===== config.mk =====
export PLATFORM = ihp-sg13g2
export DESIGN_NAME = ndro_pulse_driver
export DESIGN_NICKNAME = d
export VERILOG_FILES = /design/src/rtl/ndro_drv_pkg.sv /design/src/rtl/toggle_pulse_det.sv /design/src/rtl/ndro_pulse_driver.sv
export SDC_FILE = /design/constraint.sdc
export NUM_CORES = 1
export LEC_CHECK = 0
export BUFFER_PORTS_ARGS = -buffer_cell sg13g2_buf_1
export CORE_MARGIN = 30
export CORE_UTILIZATION = 40
export CTS_CLUSTER_SIZE = 6
export DETAILED_ROUTE_END_ITERATION = 10
export PLACE_DENSITY = 0.65
export SLEW_MARGIN = 5
export SYNTH_ARGS = -nofsm -noshare
export SYNTH_HDL_FRONTEND = slang
export SYNTH_SLANG_ARGS = --single-unit

===== constraint.sdc =====
create_clock -name clk -period 1.4 [get_ports clk]
set_clock_uncertainty 0.05 [all_clocks]
set_input_delay 0.21 -clock clk [delete_from_list [all_inputs] [get_ports clk]]
set_output_delay 0.21 -clock clk [all_outputs]
set_load 0.01 [all_outputs]

===== src/rtl/ndro_drv_pkg.sv =====
// Shared types and encodings for the NDRO pulse driver.
package ndro_drv_pkg;

    // Command opcode encodings on cmd_op
    localparam logic [1:0] ENC_NOP   = 2'b00;
    localparam logic [1:0] ENC_SET   = 2'b01;
    localparam logic [1:0] ENC_RESET = 2'b10;
    localparam logic [1:0] ENC_READ  = 2'b11;

    typedef enum logic [1:0] {
        OP_NOP   = ENC_NOP,
        OP_SET   = ENC_SET,
        OP_RESET = ENC_RESET,
        OP_READ  = ENC_READ
    } ndo_op_t;

    typedef enum logic [1:0] {
        S_IDLE,
        S_RD_WAIT,
        S_GAP
    } ndo_state_t;

endpackage


===== src/rtl/toggle_pulse_det.sv =====
// Turns a toggle-encoded SFQ line into a one-cycle pulse by comparing it with
// its registered value. The history follows the line even in reset so that
// no phantom pulse appears when reset is released.
module toggle_pulse_det (
    input  logic clk,
    input  logic reset,
    input  logic tog_in,
    output logic pulse
);

    logic hist;

    // History register tracks the line level every cycle, including reset
    always_ff @(posedge clk) begin
        hist <= tog_in;
    end

    assign pulse = ~reset & (tog_in ^ hist);

endmodule


===== src/rtl/ndro_pulse_driver.sv =====
// Command-driven driver around one NDRO cell: issues toggle-encoded
// set/reset/clk pulses with enforced spacing, times the read window on the
// cell's out line, and tracks a shadow bit, spurious-output flag and resout count.
module ndro_pulse_driver
    import ndro_drv_pkg::*;
#(
    parameter int SEP_CYC = 2,
    parameter int RD_WIN  = 4,
    parameter int CNT_W   = 8
) (
    input  logic             clk,
    input  logic             reset,
    input  logic             cmd_valid,
    input  logic [1:0]       cmd_op,
    output logic             cmd_ready,
    output logic             ndo_set,
    output logic             ndo_reset,
    output logic             ndo_clk,
    input  logic             ndo_out,
    input  logic             ndo_resout,
    output logic             rsp_valid,
    output logic             rsp_data,
    output logic             rsp_err,
    output logic             shadow,
    output logic             spur_err,
    output logic [CNT_W-1:0] resout_cnt
);

    localparam int MAX_CYC = (SEP_CYC > RD_WIN) ? SEP_CYC : RD_WIN;
    localparam int CW      = $clog2(MAX_CYC + 1);
    localparam logic [CW-1:0] GAP_LOAD = CW'(SEP_CYC - 1);
    localparam logic [CW-1:0] WIN_LOAD = CW'(RD_WIN - 1);

    ndo_state_t      state, state_n;
    logic [CW-1:0]   cnt, cnt_n;
    logic            tog_set, tog_rst, tog_clk;
    logic            shadow_n;
    logic            rsp_fire, rsp_bit;
    logic            out_pulse, resout_pulse;
    ndo_op_t         op;

    assign op        = ndo_op_t'(cmd_op);
    assign cmd_ready = (state == S_IDLE);

    toggle_pulse_det u_out_det (
        .clk    (clk),
        .reset  (reset),
        .tog_in (ndo_out),
        .pulse  (out_pulse)
    );

    toggle_pulse_det u_resout_det (
        .clk    (clk),
        .reset  (reset),
        .tog_in (ndo_resout),
        .pulse  (resout_pulse)
    );

    // Next-state logic: command decode, read-window timing and pulse spacing
    always_comb begin
        state_n  = state;
        cnt_n    = cnt;
        tog_set  = 1'b0;
        tog_rst  = 1'b0;
        tog_clk  = 1'b0;
        shadow_n = shadow;
        rsp_fire = 1'b0;
        rsp_bit  = 1'b0;
        case (state)
            S_IDLE: begin
                if (cmd_valid) begin
                    case (op)
                        OP_SET: begin
                            tog_set  = 1'b1;
                            shadow_n = 1'b1;
                            state_n  = S_GAP;
                            cnt_n    = GAP_LOAD;
                        end
                        OP_RESET: begin
                            tog_rst  = 1'b1;
                            shadow_n = 1'b0;
                            state_n  = S_GAP;
                            cnt_n    = GAP_LOAD;
                        end
                        OP_READ: begin
                            tog_clk  = 1'b1;
                            state_n  = S_RD_WAIT;
                            cnt_n    = WIN_LOAD;
                        end
                        default: ;
                    endcase
                end
            end
            S_RD_WAIT: begin
                if (out_pulse) begin
                    rsp_fire = 1'b1;
                    rsp_bit  = 1'b1;
                    state_n  = S_GAP;
                    cnt_n    = GAP_LOAD;
                end else if (cnt == '0) begin
                    rsp_fire = 1'b1;
                    state_n  = S_GAP;
                    cnt_n    = GAP_LOAD;
                end else begin
                    cnt_n = cnt - 1'b1;
                end
            end
            S_GAP: begin
                if (cnt == '0) begin
                    state_n = S_IDLE;
                end else begin
                    cnt_n = cnt - 1'b1;
                end
            end
            default: state_n = S_IDLE;
        endcase
    end

    // State, pulse lines, response and status registers
    always_ff @(posedge clk) begin
        if (reset) begin
            state      <= S_IDLE;
            cnt        <= '0;
            ndo_set    <= 1'b0;
            ndo_reset  <= 1'b0;
            ndo_clk    <= 1'b0;
            shadow     <= 1'b0;
            rsp_valid  <= 1'b0;
            rsp_data   <= 1'b0;
            rsp_err    <= 1'b0;
            spur_err   <= 1'b0;
            resout_cnt <= '0;
        end else begin
            state     <= state_n;
            cnt       <= cnt_n;
            ndo_set   <= ndo_set ^ tog_set;
            ndo_reset <= ndo_reset ^ tog_rst;
            ndo_clk   <= ndo_clk ^ tog_clk;
            shadow    <= shadow_n;
            rsp_valid <= rsp_fire;
            rsp_data  <= rsp_fire & rsp_bit;
            rsp_err   <= rsp_fire & (rsp_bit ^ shadow);
            if (out_pulse && (state != S_RD_WAIT)) begin
                spur_err <= 1'b1;
            end
            if (resout_pulse && (resout_cnt != '1)) begin
                resout_cnt <= resout_cnt + 1'b1;
            end
        end
    end

endmodule


==> results list, run 1 <==
- The number of max-slew violations in the final report came to 0.
- Across every metal layer, demand over resource in global routing totals 0.03063.
* Hold-fix buffers at CTS: 0
- Final setup violating endpoints: 0
* Routability cong.: 0.5031
* Critical Path End Type: flip-flop
* Achievable clock frequency: 962.6 MHz
* CTS Buffer Depth: 2
* Number of cells upsized or downsized after cts: 0
* Core area: 0.005206 sq mm
* Result of the run: complete, no violations
* Initial antenna violation count: 0
- Startpoint class of the critical path: flip-flop
- CTS placed an instance of buf_4 at the clock tree root.
- Number of antenna repair diodes: 0
* Die outline area: 0.01772 sq mm
- The routed design could run at a clock period as short as 1.039 ns.
* Total negative slack for setup checks: 0 ns
* Worst Path Class, Setup: reg -> reg
* Most used cells in the layout excluding fill and tap cells: 28 x buf_1, 23 x dfrbpq_1, 23 x tiehi
- Across the VDD grid, the largest voltage drop is 2.737 mV.
* Overflow left after global routing: 0
- Drt via density: 5.492
- Unique cell type count in the Yosys netlist: 28
* First-pass iteration count of the detailed router: 4
- After clock tree synthesis, the clock-pin slew on the worst setup and hold paths is 0.04 ns.
- In the final layout, the share of cells above drive strength 1 is 0.05028.
- TritonCTS built the clock tree.
* Relative contribution of the clock network to total power: 0.203
- The area growth from synthesis to layout is 18.93%.
* Arrival time at the worst endpoint: 1.06 ns
* Number of well-tap cells placed: 0
- Summed over all cells, the static leakage comes to 171.9 nW.
- Warning count from the yosys run: 1
- Most frequent standard cell in the layout excluding fill and tap cells: buf_1
- Routed len/inst: 21.15 microns
* Power Internal: 0.001116 W
- Actual transition at the worst max-transition pin: 0.2908 ns
- Max-cap violation count: 0
- Number of max-fanout violations in the final report: 0
* Worst setup slack after layout: 0.3612 ns
- Buffers placed on the I/O ports in this run total 23.
* Initial core utilization: 0.4106
- Mean instance size in the synthesized netlist: 16.83 sq um
- Share of the cycle needed by the critical path after routing: 0.7420
* Biggest fanout along the worst timing path: 7
* X dimension of the die: 133.1 microns
- Vias in the first global route: 1,016
- Number of CTS-inserted buffers: 5
* Mapped Cells: 127
- In this run the remaining antenna-violating nets after routing total 0.
- OpenSTA, run right after detailed placement, puts the worst setup slack at 0.2961 ns.
* Power density cells: 536.0 mW/mm^2
* Seq pwr share: 0.694
- Maximum number of pins on one net before global-route repair: 9
- Counting the fill cells in the layout gives 318.
* DRC violations left: 0
- CTS sink count: 23
- Top Ports: 24
- In the final design database the tool counted 187 nets.
- Setup repair after global routing left no endpoint under its margin.
* Total number of H-tree levels: 2
- In this run, synthesis produced a sequential element count of 23.
- HPWL after detailed placement: 3.005 mm
- The die is 133.1 microns tall.
- The clock reaches the later pin of the worst-skew pair after 0.19 ns.
* Detailed Route WL: 3.786 mm
- Switching power total: 0.0002459 W
- Number of standard-cell rows in the floorplan: 19
- Switching power share of the total: 0.1805
* Mapped cell area: 0.002137 sq mm
- Logic gate share of total power: 0.103
- Setup repair bufs after CTS: 0
- Final hold violation count: 0
- The detailed router finished its first iteration with 31 violations.
- Proportion of synthesized chip area in sequential cells: 0.5272
- STA puts the critical path data required time at 1.42 ns.
- In this run the worst hold path is classified as in -> reg.
- Worst max-slew margin expressed relative to the limit: 0.8840
- The first global-routing pass estimated 6.004 mm of wire.
- Most frequently used flop master after synthesis: dfrbpq_1
* Vias: 983
power groups by stage:
stage	Clock (W)	Sequential, W	Combinational [W]
6_report	0.000277	0.000945	0.000141
2_1_floorplan	0	0.000955	0.0000990
3_5_place_dp	0	0.000956	0.000141
4_1_cts	0.000287	0.000945	0.000142
3_3_place_gp	0	0.000956	0.000140
5_1_grt	0.000309	0.000947	0.000158
flip-flops by register name (all words and copies together), names as in the netlist:
register and flops:
cnt 3, ndo_clk 1, ndo_reset 1, ndo_set 1, resout_cnt 8, rsp_data 1
rsp_err 1, rsp_valid 1, shadow 1, spur_err 1, state 2, u_out_det.hist 1
u_resout_det.hist 1
cells in the mapped netlist, types with 3 or more instances:
cell | number | area share
a21oi_1 | 9 | 0.038
a221oi_1 | 4 | 0.027
and2_1 | 3 | 0.013
buf_1 | 3 | 0.010
dfrbpq_1 | 23 | 0.53
inv_1 | 5 | 0.013
nand2_1 | 9 | 0.031
nand2b_1 | 7 | 0.030
nand3_1 | 3 | 0.013
nor2_1 | 17 | 0.058
nor3_1 | 5 | 0.021
o21ai_1 | 9 | 0.038
xnor2_1 | 5 | 0.034
xor2_1 | 3 | 0.020
kinds of logic (layout without fill, tap and decap cells):
logic type	Yosys count	in the layout	share of synthesized area
DFF	23	23	0.5272
buffers and inverters	9	39	0.02971
xor gates and xnor gates	8	8	0.05433
muxes	1	1	0.008489
other	1	23	0.003396
and+or+nand+nor	60	60	0.2564
AOI/OAI and AO/OA	25	25	0.1205
cell type report:
class                   instances  area, sq um  share of cell area
flip-flops and latches         23         1127              0.4433
repair buffers                 28        203.2             0.07994
inverters                       5        27.22             0.01071
multi-input cells              94        939.9              0.3697
clock buffers                   5        72.58             0.02855
tie cells                      23        166.9             0.06567
clock inverters                 1        5.443            0.002141
stage by stage:
step / total power, W / cells / util / area, sq um / hold slack (ns)
2_1_floorplan: 0.001054 / 149 / - / 2297 / 0.1922
3_3_place_gp: 0.001095 / 173 / 0.4733 / 2464 / 0.2250
3_5_place_dp: 0.001098 / 173 / 0.4733 / 2464 / 0.2309
4_1_cts: 0.001373 / 179 / 0.4883 / 2542 / 0.06224
5_1_grt: 0.001414 / 179 / 0.4883 / 2542 / 0.05596
6_report: 0.001362 / 179 / 0.4883 / 2542 / 0.06835
routing by layer:
metal / vias to the layer above / track usage / wire length [microns]
Metal1: 540 / - / -
Metal2: 435 / 0.07391 / 2003
Metal3: 8 / 0.05111 / 1759
Metal4: 0 / 0 / 23
Metal5: - / 0 / 0
worst max-delay path, cell delays in order, from the launching register on:
cell and delay (ns):
dfrbpq_1 0.23, and4_2 0.13, a221oi_1 0.24, nand2_1 0.11, xor2_1 0.11, nor2_1 0.05
worst paths after layout:
kind	from	end	slack [ns]	cells past startpoint
worst max register to register	resout_cnt[5]$_SDFFE_PP0P_	resout_cnt[2]$_SDFFE_PP0P_	0.36	5
worst max-delay path	resout_cnt[5]$_SDFFE_PP0P_	resout_cnt[2]$_SDFFE_PP0P_	0.36	5
worst min register to register	spur_err$_SDFFE_PP0P_	spur_err$_SDFFE_PP0P_	0.24	2
worst min-delay path	ndo_out	u_out_det.hist$_DFF_P_	0.07	1
No activity file was read; power rests on OpenSTA's default activity.
==> run 2: changes to the inputs <==
PLACE_DENSITY = 0.68   (was 0.65)
clock period = 0.9 ns   (was 1.4 ns; I/O delays follow)
==> run 2 against run 1 <==
Against the previous run: the flow now finishes with violations (negative setup slack); sequential share of layout area decreased by 6.5 points; maximum frequency increased by 8.8%; critical endpoint is now ndo_reset$_SDFF_PP0_; sequential power increased by 56%; via count increased by 17%; wire length increased by 14%; largest power group unchanged; highest routed layer unchanged; largest cell class unchanged; clock-buffer cell count increased by 2; clock power increased by 69%.
==> results list, run 2 (synthesis gave the netlist of run 1 again) <==
- Result of the run: finished, violations left
- The final reports fail on negative setup slack.
- HPWL after detailed placement: 3.322 mm
* Share of the cycle needed by the critical path after routing: 1.061
- Worst Path Class, Setup: reg -> reg
- After clock tree synthesis, the clock-pin slew on the worst setup and hold paths is 0.05 ns.
- The largest registers in the layout are resout_cnt (8), cnt (3), state (2).
* Initial antenna violation count: 0
- Worst setup slack after layout: -0.05445 ns
- The clock drives 23 sinks.
* Number of max-fanout violations in the final report: 0
- Setup repair after global routing could not meet its margin everywhere.
- Counting cells, the worst reg-to-reg path comes to 6.
- From left edge to right edge, the die measures 133.1 microns.
* Die Y-Extent: 133.1 microns
* Worst max-slew margin expressed relative to the limit: 0.9355
- Number of antenna repair diodes: 0
* Worst Hold Slack: 0.01335 ns
* Critical Path End Type: flip-flop
- Derived from the worst setup path, the maximum achievable clock frequency is 1048 MHz.
* Metal4 routed WL: 87 microns
- After detailed routing, the number of remaining DRC violations is 0.
- Actual transition at the worst max-transition pin: 0.1617 ns
* Iter 0 DRT Violations: 80
- Max-slew violation count: 0
* Core area: 0.005206 sq mm
- Hold Crit Endpoint: u_resout_det.hist$_DFF_P_
* Biggest fanout along the worst timing path: 5
- The H-tree generated during clock tree synthesis spans 2 levels.
- Final hold violation count: 0
* Signed area change from the synthesized netlist to the final layout: 41.94%
- Initial core utilization: 0.4106
* Post-route cell area: 0.003034 sq mm
* Die outline area: 0.01772 sq mm
* Data required time at the worst endpoint: 0.93 ns
* First-pass iteration count of the detailed router: 4
- For the finished layout, the period the worst path requires is 0.9545 ns.
* Arrival time at the worst endpoint: 0.98 ns
- In this run the worst hold path is classified as in -> reg.
- The final layout contains routed wiring with a total length of 4.309 mm.
- Entering global routing, the biggest net connects 9 pins.
- The detail route stage leaves a number of antenna-violating nets equal to 0.
- Hold path cells: 1
* Most frequent standard cell in the layout excluding fill and tap cells: buf_1
* Final setup violating endpoints: 11
* Setup slack on the worst flop-to-flop path: -0.05 ns
- Tap insertion was completed with 0 tapcells.
* Drt via density: 5.048
* Slowest cell on the critical path: dfrbpq_2
- After detailed routing, the Metal3 layer carries 1.806 mm of wire.
- Counting flops per register, the top entry is resout_cnt.
- The number of placed instances, taps included, is 206.
- Leak Pwr: 149.2 nW
- Routed len/inst: 18.98 microns
* Share of post-route cells with drive strength above 1: 0.1586
* Peak supply drop: 12.42 mV
- Total negative slack for setup checks: -0.2903 ns
- Peak per-stage delay on the critical path: 0.24 ns
* Cell chosen for the clock root: buf_4
- For this design the ratio of total power to cell area is 751.7 mW/mm^2.
- The startpoint identified for the worst register-to-register timing path is state[1]$_SDFFE_PP0P_.
- Series of cell instances along the critical path: nor2_2 > buf_1 > nand3_1 > nor2_1 > xnor2_1 > nor2_1
- Flip-flop count of the largest register after layout: 8
- The congestion estimate from routability-driven global placement came to 0.4914.
- Vias: 1,146
- After detailed placement, the total cell area comes to 0.002738 sq mm.
* Number of CTS-inserted buffers: 5
- The first global-routing pass estimated 6.660 mm of wire.
- The most numerous cell type found on the critical path is nor2_1.
- Top Ports: 24
- Final net count: 233
- Total GRT Usage: 0.03341
* CTS tree: done
- Overflow left after global routing: 0
* Most used cells in the layout excluding fill and tap cells: 68 x buf_1, 23 x tiehi, 16 x nor2_1
- In this run the worst setup path begins at state[1]$_SDFFE_PP0P_.
- The detailed router put a total of 2.414 mm of wire on Metal2.
- Max-cap violation count: 0
- Clock Latency Late Sink: 0.20 ns
- Min-Delay Startpoint: ndo_resout
* Startpoint class of the critical path: flip-flop
* CTS Buffer Depth: 2
* Vias in the first global route: 1,152
- Top routing layer in use: Metal4
- Post-route insts no fill: 227
* Endpoint of the worst-slack reg-to-reg timing path: ndo_reset$_SDFF_PP0_
- Number of standard-cell rows in the floorplan: 19
- Input and output buffers added on the ports amount to 23.
## run 2: per-layer routing
| metal | vias to the layer above | track usage |
|---|---|---|
| Metal5 | - | 0 |
| Metal4 | 0 | 0 |
| Metal3 | 26 | 0.05091 |
| Metal2 | 486 | 0.08688 |
| Metal1 | 634 | - |
## run 2: power by group
group	switching (W)	total (W)	internal [W]
Combinational	0.000164	0.000338	0.000174
Clock	0.000235	0.000468	0.000233
Sequential	0.0000298	0.00147	0.00144
## run 2: final cells by class
cell class	count	area, sq um
Tie cell	23	166.9
Timing Repair Buffer	74	616.9
Inverter	5	29.03
Sequential cell	23	1147
Clock inverter	1	5.443
Fill cell	293	2172
Multi-Input combinational cell	94	981.6
Clock buffer	7	87.09
## run 2: repair_timing
action | CTS | global route
resized for setup | 6 | 13
gates cloned | 0 | 0
pin swaps | 10 | 16
setup buffers | 7 | 5
endpoints found under the hold margin | 1 | 0
endpoints found under the setup margin | 14 | 20
hold buffers | 1 | 0
## run 2: per-stage QoR
stage | setup WS [ns] | util | power (W)
after detailed placement | -0.05620 | 0.5260 | 0.001762
after global placement | -0.03849 | 0.5260 | 0.001755
after global routing | -0.1085 | 0.5828 | 0.002367
final | -0.05445 | 0.5828 | 0.002281
after CTS | -0.03052 | 0.5612 | 0.002260
after floorplan | -0.01015 | - | 0.001641
## run 2: worst max-delay path by stage
stage | slack [ns] | depth (start not counted) | to
CTS | -0.03 | 6 | ndo_reset$_SDFF_PP0_
global route | -0.11 | 5 | resout_cnt[2]$_SDFFE_PP0P_
global placement | -0.04 | 5 | cnt[0]$_SDFFE_PP0P_
floorplan | -0.01 | 5 | resout_cnt[6]$_SDFFE_PP0P_
detailed placement | -0.06 | 5 | cnt[0]$_SDFFE_PP0P_
finish | -0.05 | 6 | ndo_reset$_SDFF_PP0_
## run 2: critical path: cells and delay by family (launching register included)
family                    cells  cell delay, ns
buffers and inverters         1            0.10
and+or+nand+nor               4            0.34
DFF                           1            0.24
xor gates and xnor gates      1            0.10
==> run 3: changes to the inputs <==
RECOVER_POWER = 25   (was unset)
SKIP_LAST_GASP = 1   (was unset)
==> run 3 against run 2 <==
Against the previous run: sequential power about the same; maximum frequency down 0.17%; utilization unchanged; first-iteration DRC count down 13%; the run still ends with negative setup slack unresolved; clock power about the same; critical path type unchanged; global-route usage unchanged; non-clock buffer count unchanged; critical endpoint unchanged.
==> results list, run 3 (synthesis gave the netlist of run 1 again) <==
* Result of the run: finished, violations left
* Violations in the final reports: negative setup slack
- Share of the cycle needed by the critical path after routing: 1.062
* Wire length of the first global-routing pass: 6.660 mm
* Iter 0 DRT Violations: 70
* Count of buffers from port buffering: 23
- Along the worst path, the maximum fanout reaches 5.
- Routability cong.: 0.4914
* Post-route minimum period: 0.9560 ns
* Most frequent standard cell in the layout excluding fill and tap cells: buf_1
- Maximum number of pins on one net before global-route repair: 9
- The register with the most flip-flops in the layout has 8 of them.
* Setup slack at placement: -0.05620 ns
- Initial core utilization: 0.4106
- Clk pin slew, worst setup/hold paths: 0.05 ns
* X dimension of the die: 133.1 microns
- Achievable clock frequency: 1046 MHz
- Number of standard-cell rows in the floorplan: 19
- In this run the clock root is driven by a buf_4.
- Detailed Route WL: 4.315 mm
- Largest regs: resout_cnt (8), cnt (3), state (2)
- Power spread over the standard cell area amounts to 751.6 mW/mm^2.
* Final net count: 233
* Drt via density: 5.062
- The repair_antennas step left the layout with diodes totalling 0.
- Vias: 1,149
* Die Y-Extent: 133.1 microns
* Data required time at the worst endpoint: 0.93 ns
- Die outline area: 0.01772 sq mm
* Detail Route Antenna Nets: 0
- Register with the most flip-flops: resout_cnt
- Core area: 0.005206 sq mm
- CTS tree: done
* Worst setup slack after layout: -0.05604 ns
* Actual transition at the worst max-transition pin: 0.1616 ns
- Most used cells in the layout excluding fill and tap cells: 68 x buf_1, 23 x tiehi, 16 x nor2_1
- In the global route stage, overall resource usage came out at 0.03341.
* Final core utilization: 0.5828
- Number of max-fanout violations in the final report: 0
* Number of well-tap cells placed: 0
- After detailed routing, the number of remaining DRC violations is 0.
- Leak Pwr: 149.2 nW
- Setup violations remaining at the end of the flow were counted as 11.
- Buffers inserted during clock tree synthesis total 5.
* Startpoint class of the critical path: flip-flop
- Critical Path End Type: flip-flop
* First-pass iteration count of the detailed router: 4
* Top Ports: 24
* Max-slew violation count: 0
- Tightest Hold Check Type: in -> reg
- Worst Path Class, Setup: reg -> reg
- Signed area change from the synthesized netlist to the final layout: 41.94%
* Initial antenna violation count: 0
- After routing the design area is 0.003034 sq mm.
- The clock passes through at most 2 buffers.
- CTS sink count: 23
- Overflow left after global routing: 0
- Max-cap violation count: 0
- HPWL after detailed placement: 3.322 mm
- Worst max-slew margin expressed relative to the limit: 0.9356
- Overall power consumption: 0.002280 W
- In the final layout, the share of cells above drive strength 1 is 0.1586.
* Routed len/inst: 19.01 microns
- The clock reaches the later pin of the worst-skew pair after 0.20 ns.
- Setup repair after global routing could not meet its margin everywhere.
* Vias in the first global route: 1,152
- The placed instances occupy a cell area of 0.002738 sq mm.
- Final hold violation count: 0
- IR analysis of the VDD net gives a maximum drop of 12.42 mV.
* Total number of H-tree levels: 2
- Arrival time at the worst endpoint: 0.99 ns
run 3: layer usage:
layer	share of wire	global-route usage	routed length, microns
Metal2	0.56	0.08688	2427
Metal3	0.41	0.05091	1785
Metal4	0.018	0	77
Metal5	0.0058	0	25
run 3: worst max-delay path, stage by stage, from the launching register on:
cell      delay [ns]
dfrbpq_2        0.24
nor2_2          0.12
buf_1           0.10
nand3_1         0.10
nor2_1          0.09
xnor2_1         0.10
nor2_1          0.04
run 3: power by group:
| part | switching (W) | internal, W | total, W |
|---|---|---|---|
| clock network | 0.000234 | 0.000233 | 0.000468 |
| logic | 0.000164 | 0.000174 | 0.000338 |
| registers | 0.0000298 | 0.00144 | 0.00147 |
| total | 0.000428 | 0.00185 | 0.00228 |
run 3: final cells by class:
class                           count  area (sq um)
Multi-Input combinational cell     94         981.6
Timing Repair Buffer               74         616.9
Inverter                            5         29.03
Fill cell                         293          2172
Tie cell                           23         166.9
Sequential cell                    23          1147
Clock inverter                      1         5.443
Clock buffer                        7         87.09
run 3: repair_timing:
action	CTS	global route
gates cloned	0	0
setup buffers	7	5
pin swaps	10	16
hold buffers	1	0
hold endpoints to repair	1	0
resized for setup	4	15
setup endpoints to repair	14	20
run 3: path summary, 6_finish.rpt:
| path | cells after the start | to | startpoint | slack (ns) |
|---|---|---|---|---|
| min | 1 | u_resout_det.hist$_DFF_P_ | ndo_resout | 0.01 |
| min reg2reg | 2 | spur_err$_SDFFE_PP0P_ | spur_err$_SDFFE_PP0P_ | 0.24 |
| max | 6 | ndo_reset$_SDFF_PP0_ | state[1]$_SDFFE_PP0P_ | -0.06 |
| max reg2reg | 6 | ndo_reset$_SDFF_PP0_ | state[1]$_SDFFE_PP0P_ | -0.06 |
run 3: metrics by stage:
step            TNS, ns  instances  hold WS, ns
2_1_floorplan  -0.01532        149       0.1172
3_3_place_gp    -0.1834        206       0.1911
6_report        -0.2902        227      0.01354
3_5_place_dp    -0.4417        206       0.1959
5_1_grt          -1.201        227     0.005459
4_1_cts         -0.1947        222     0.001477
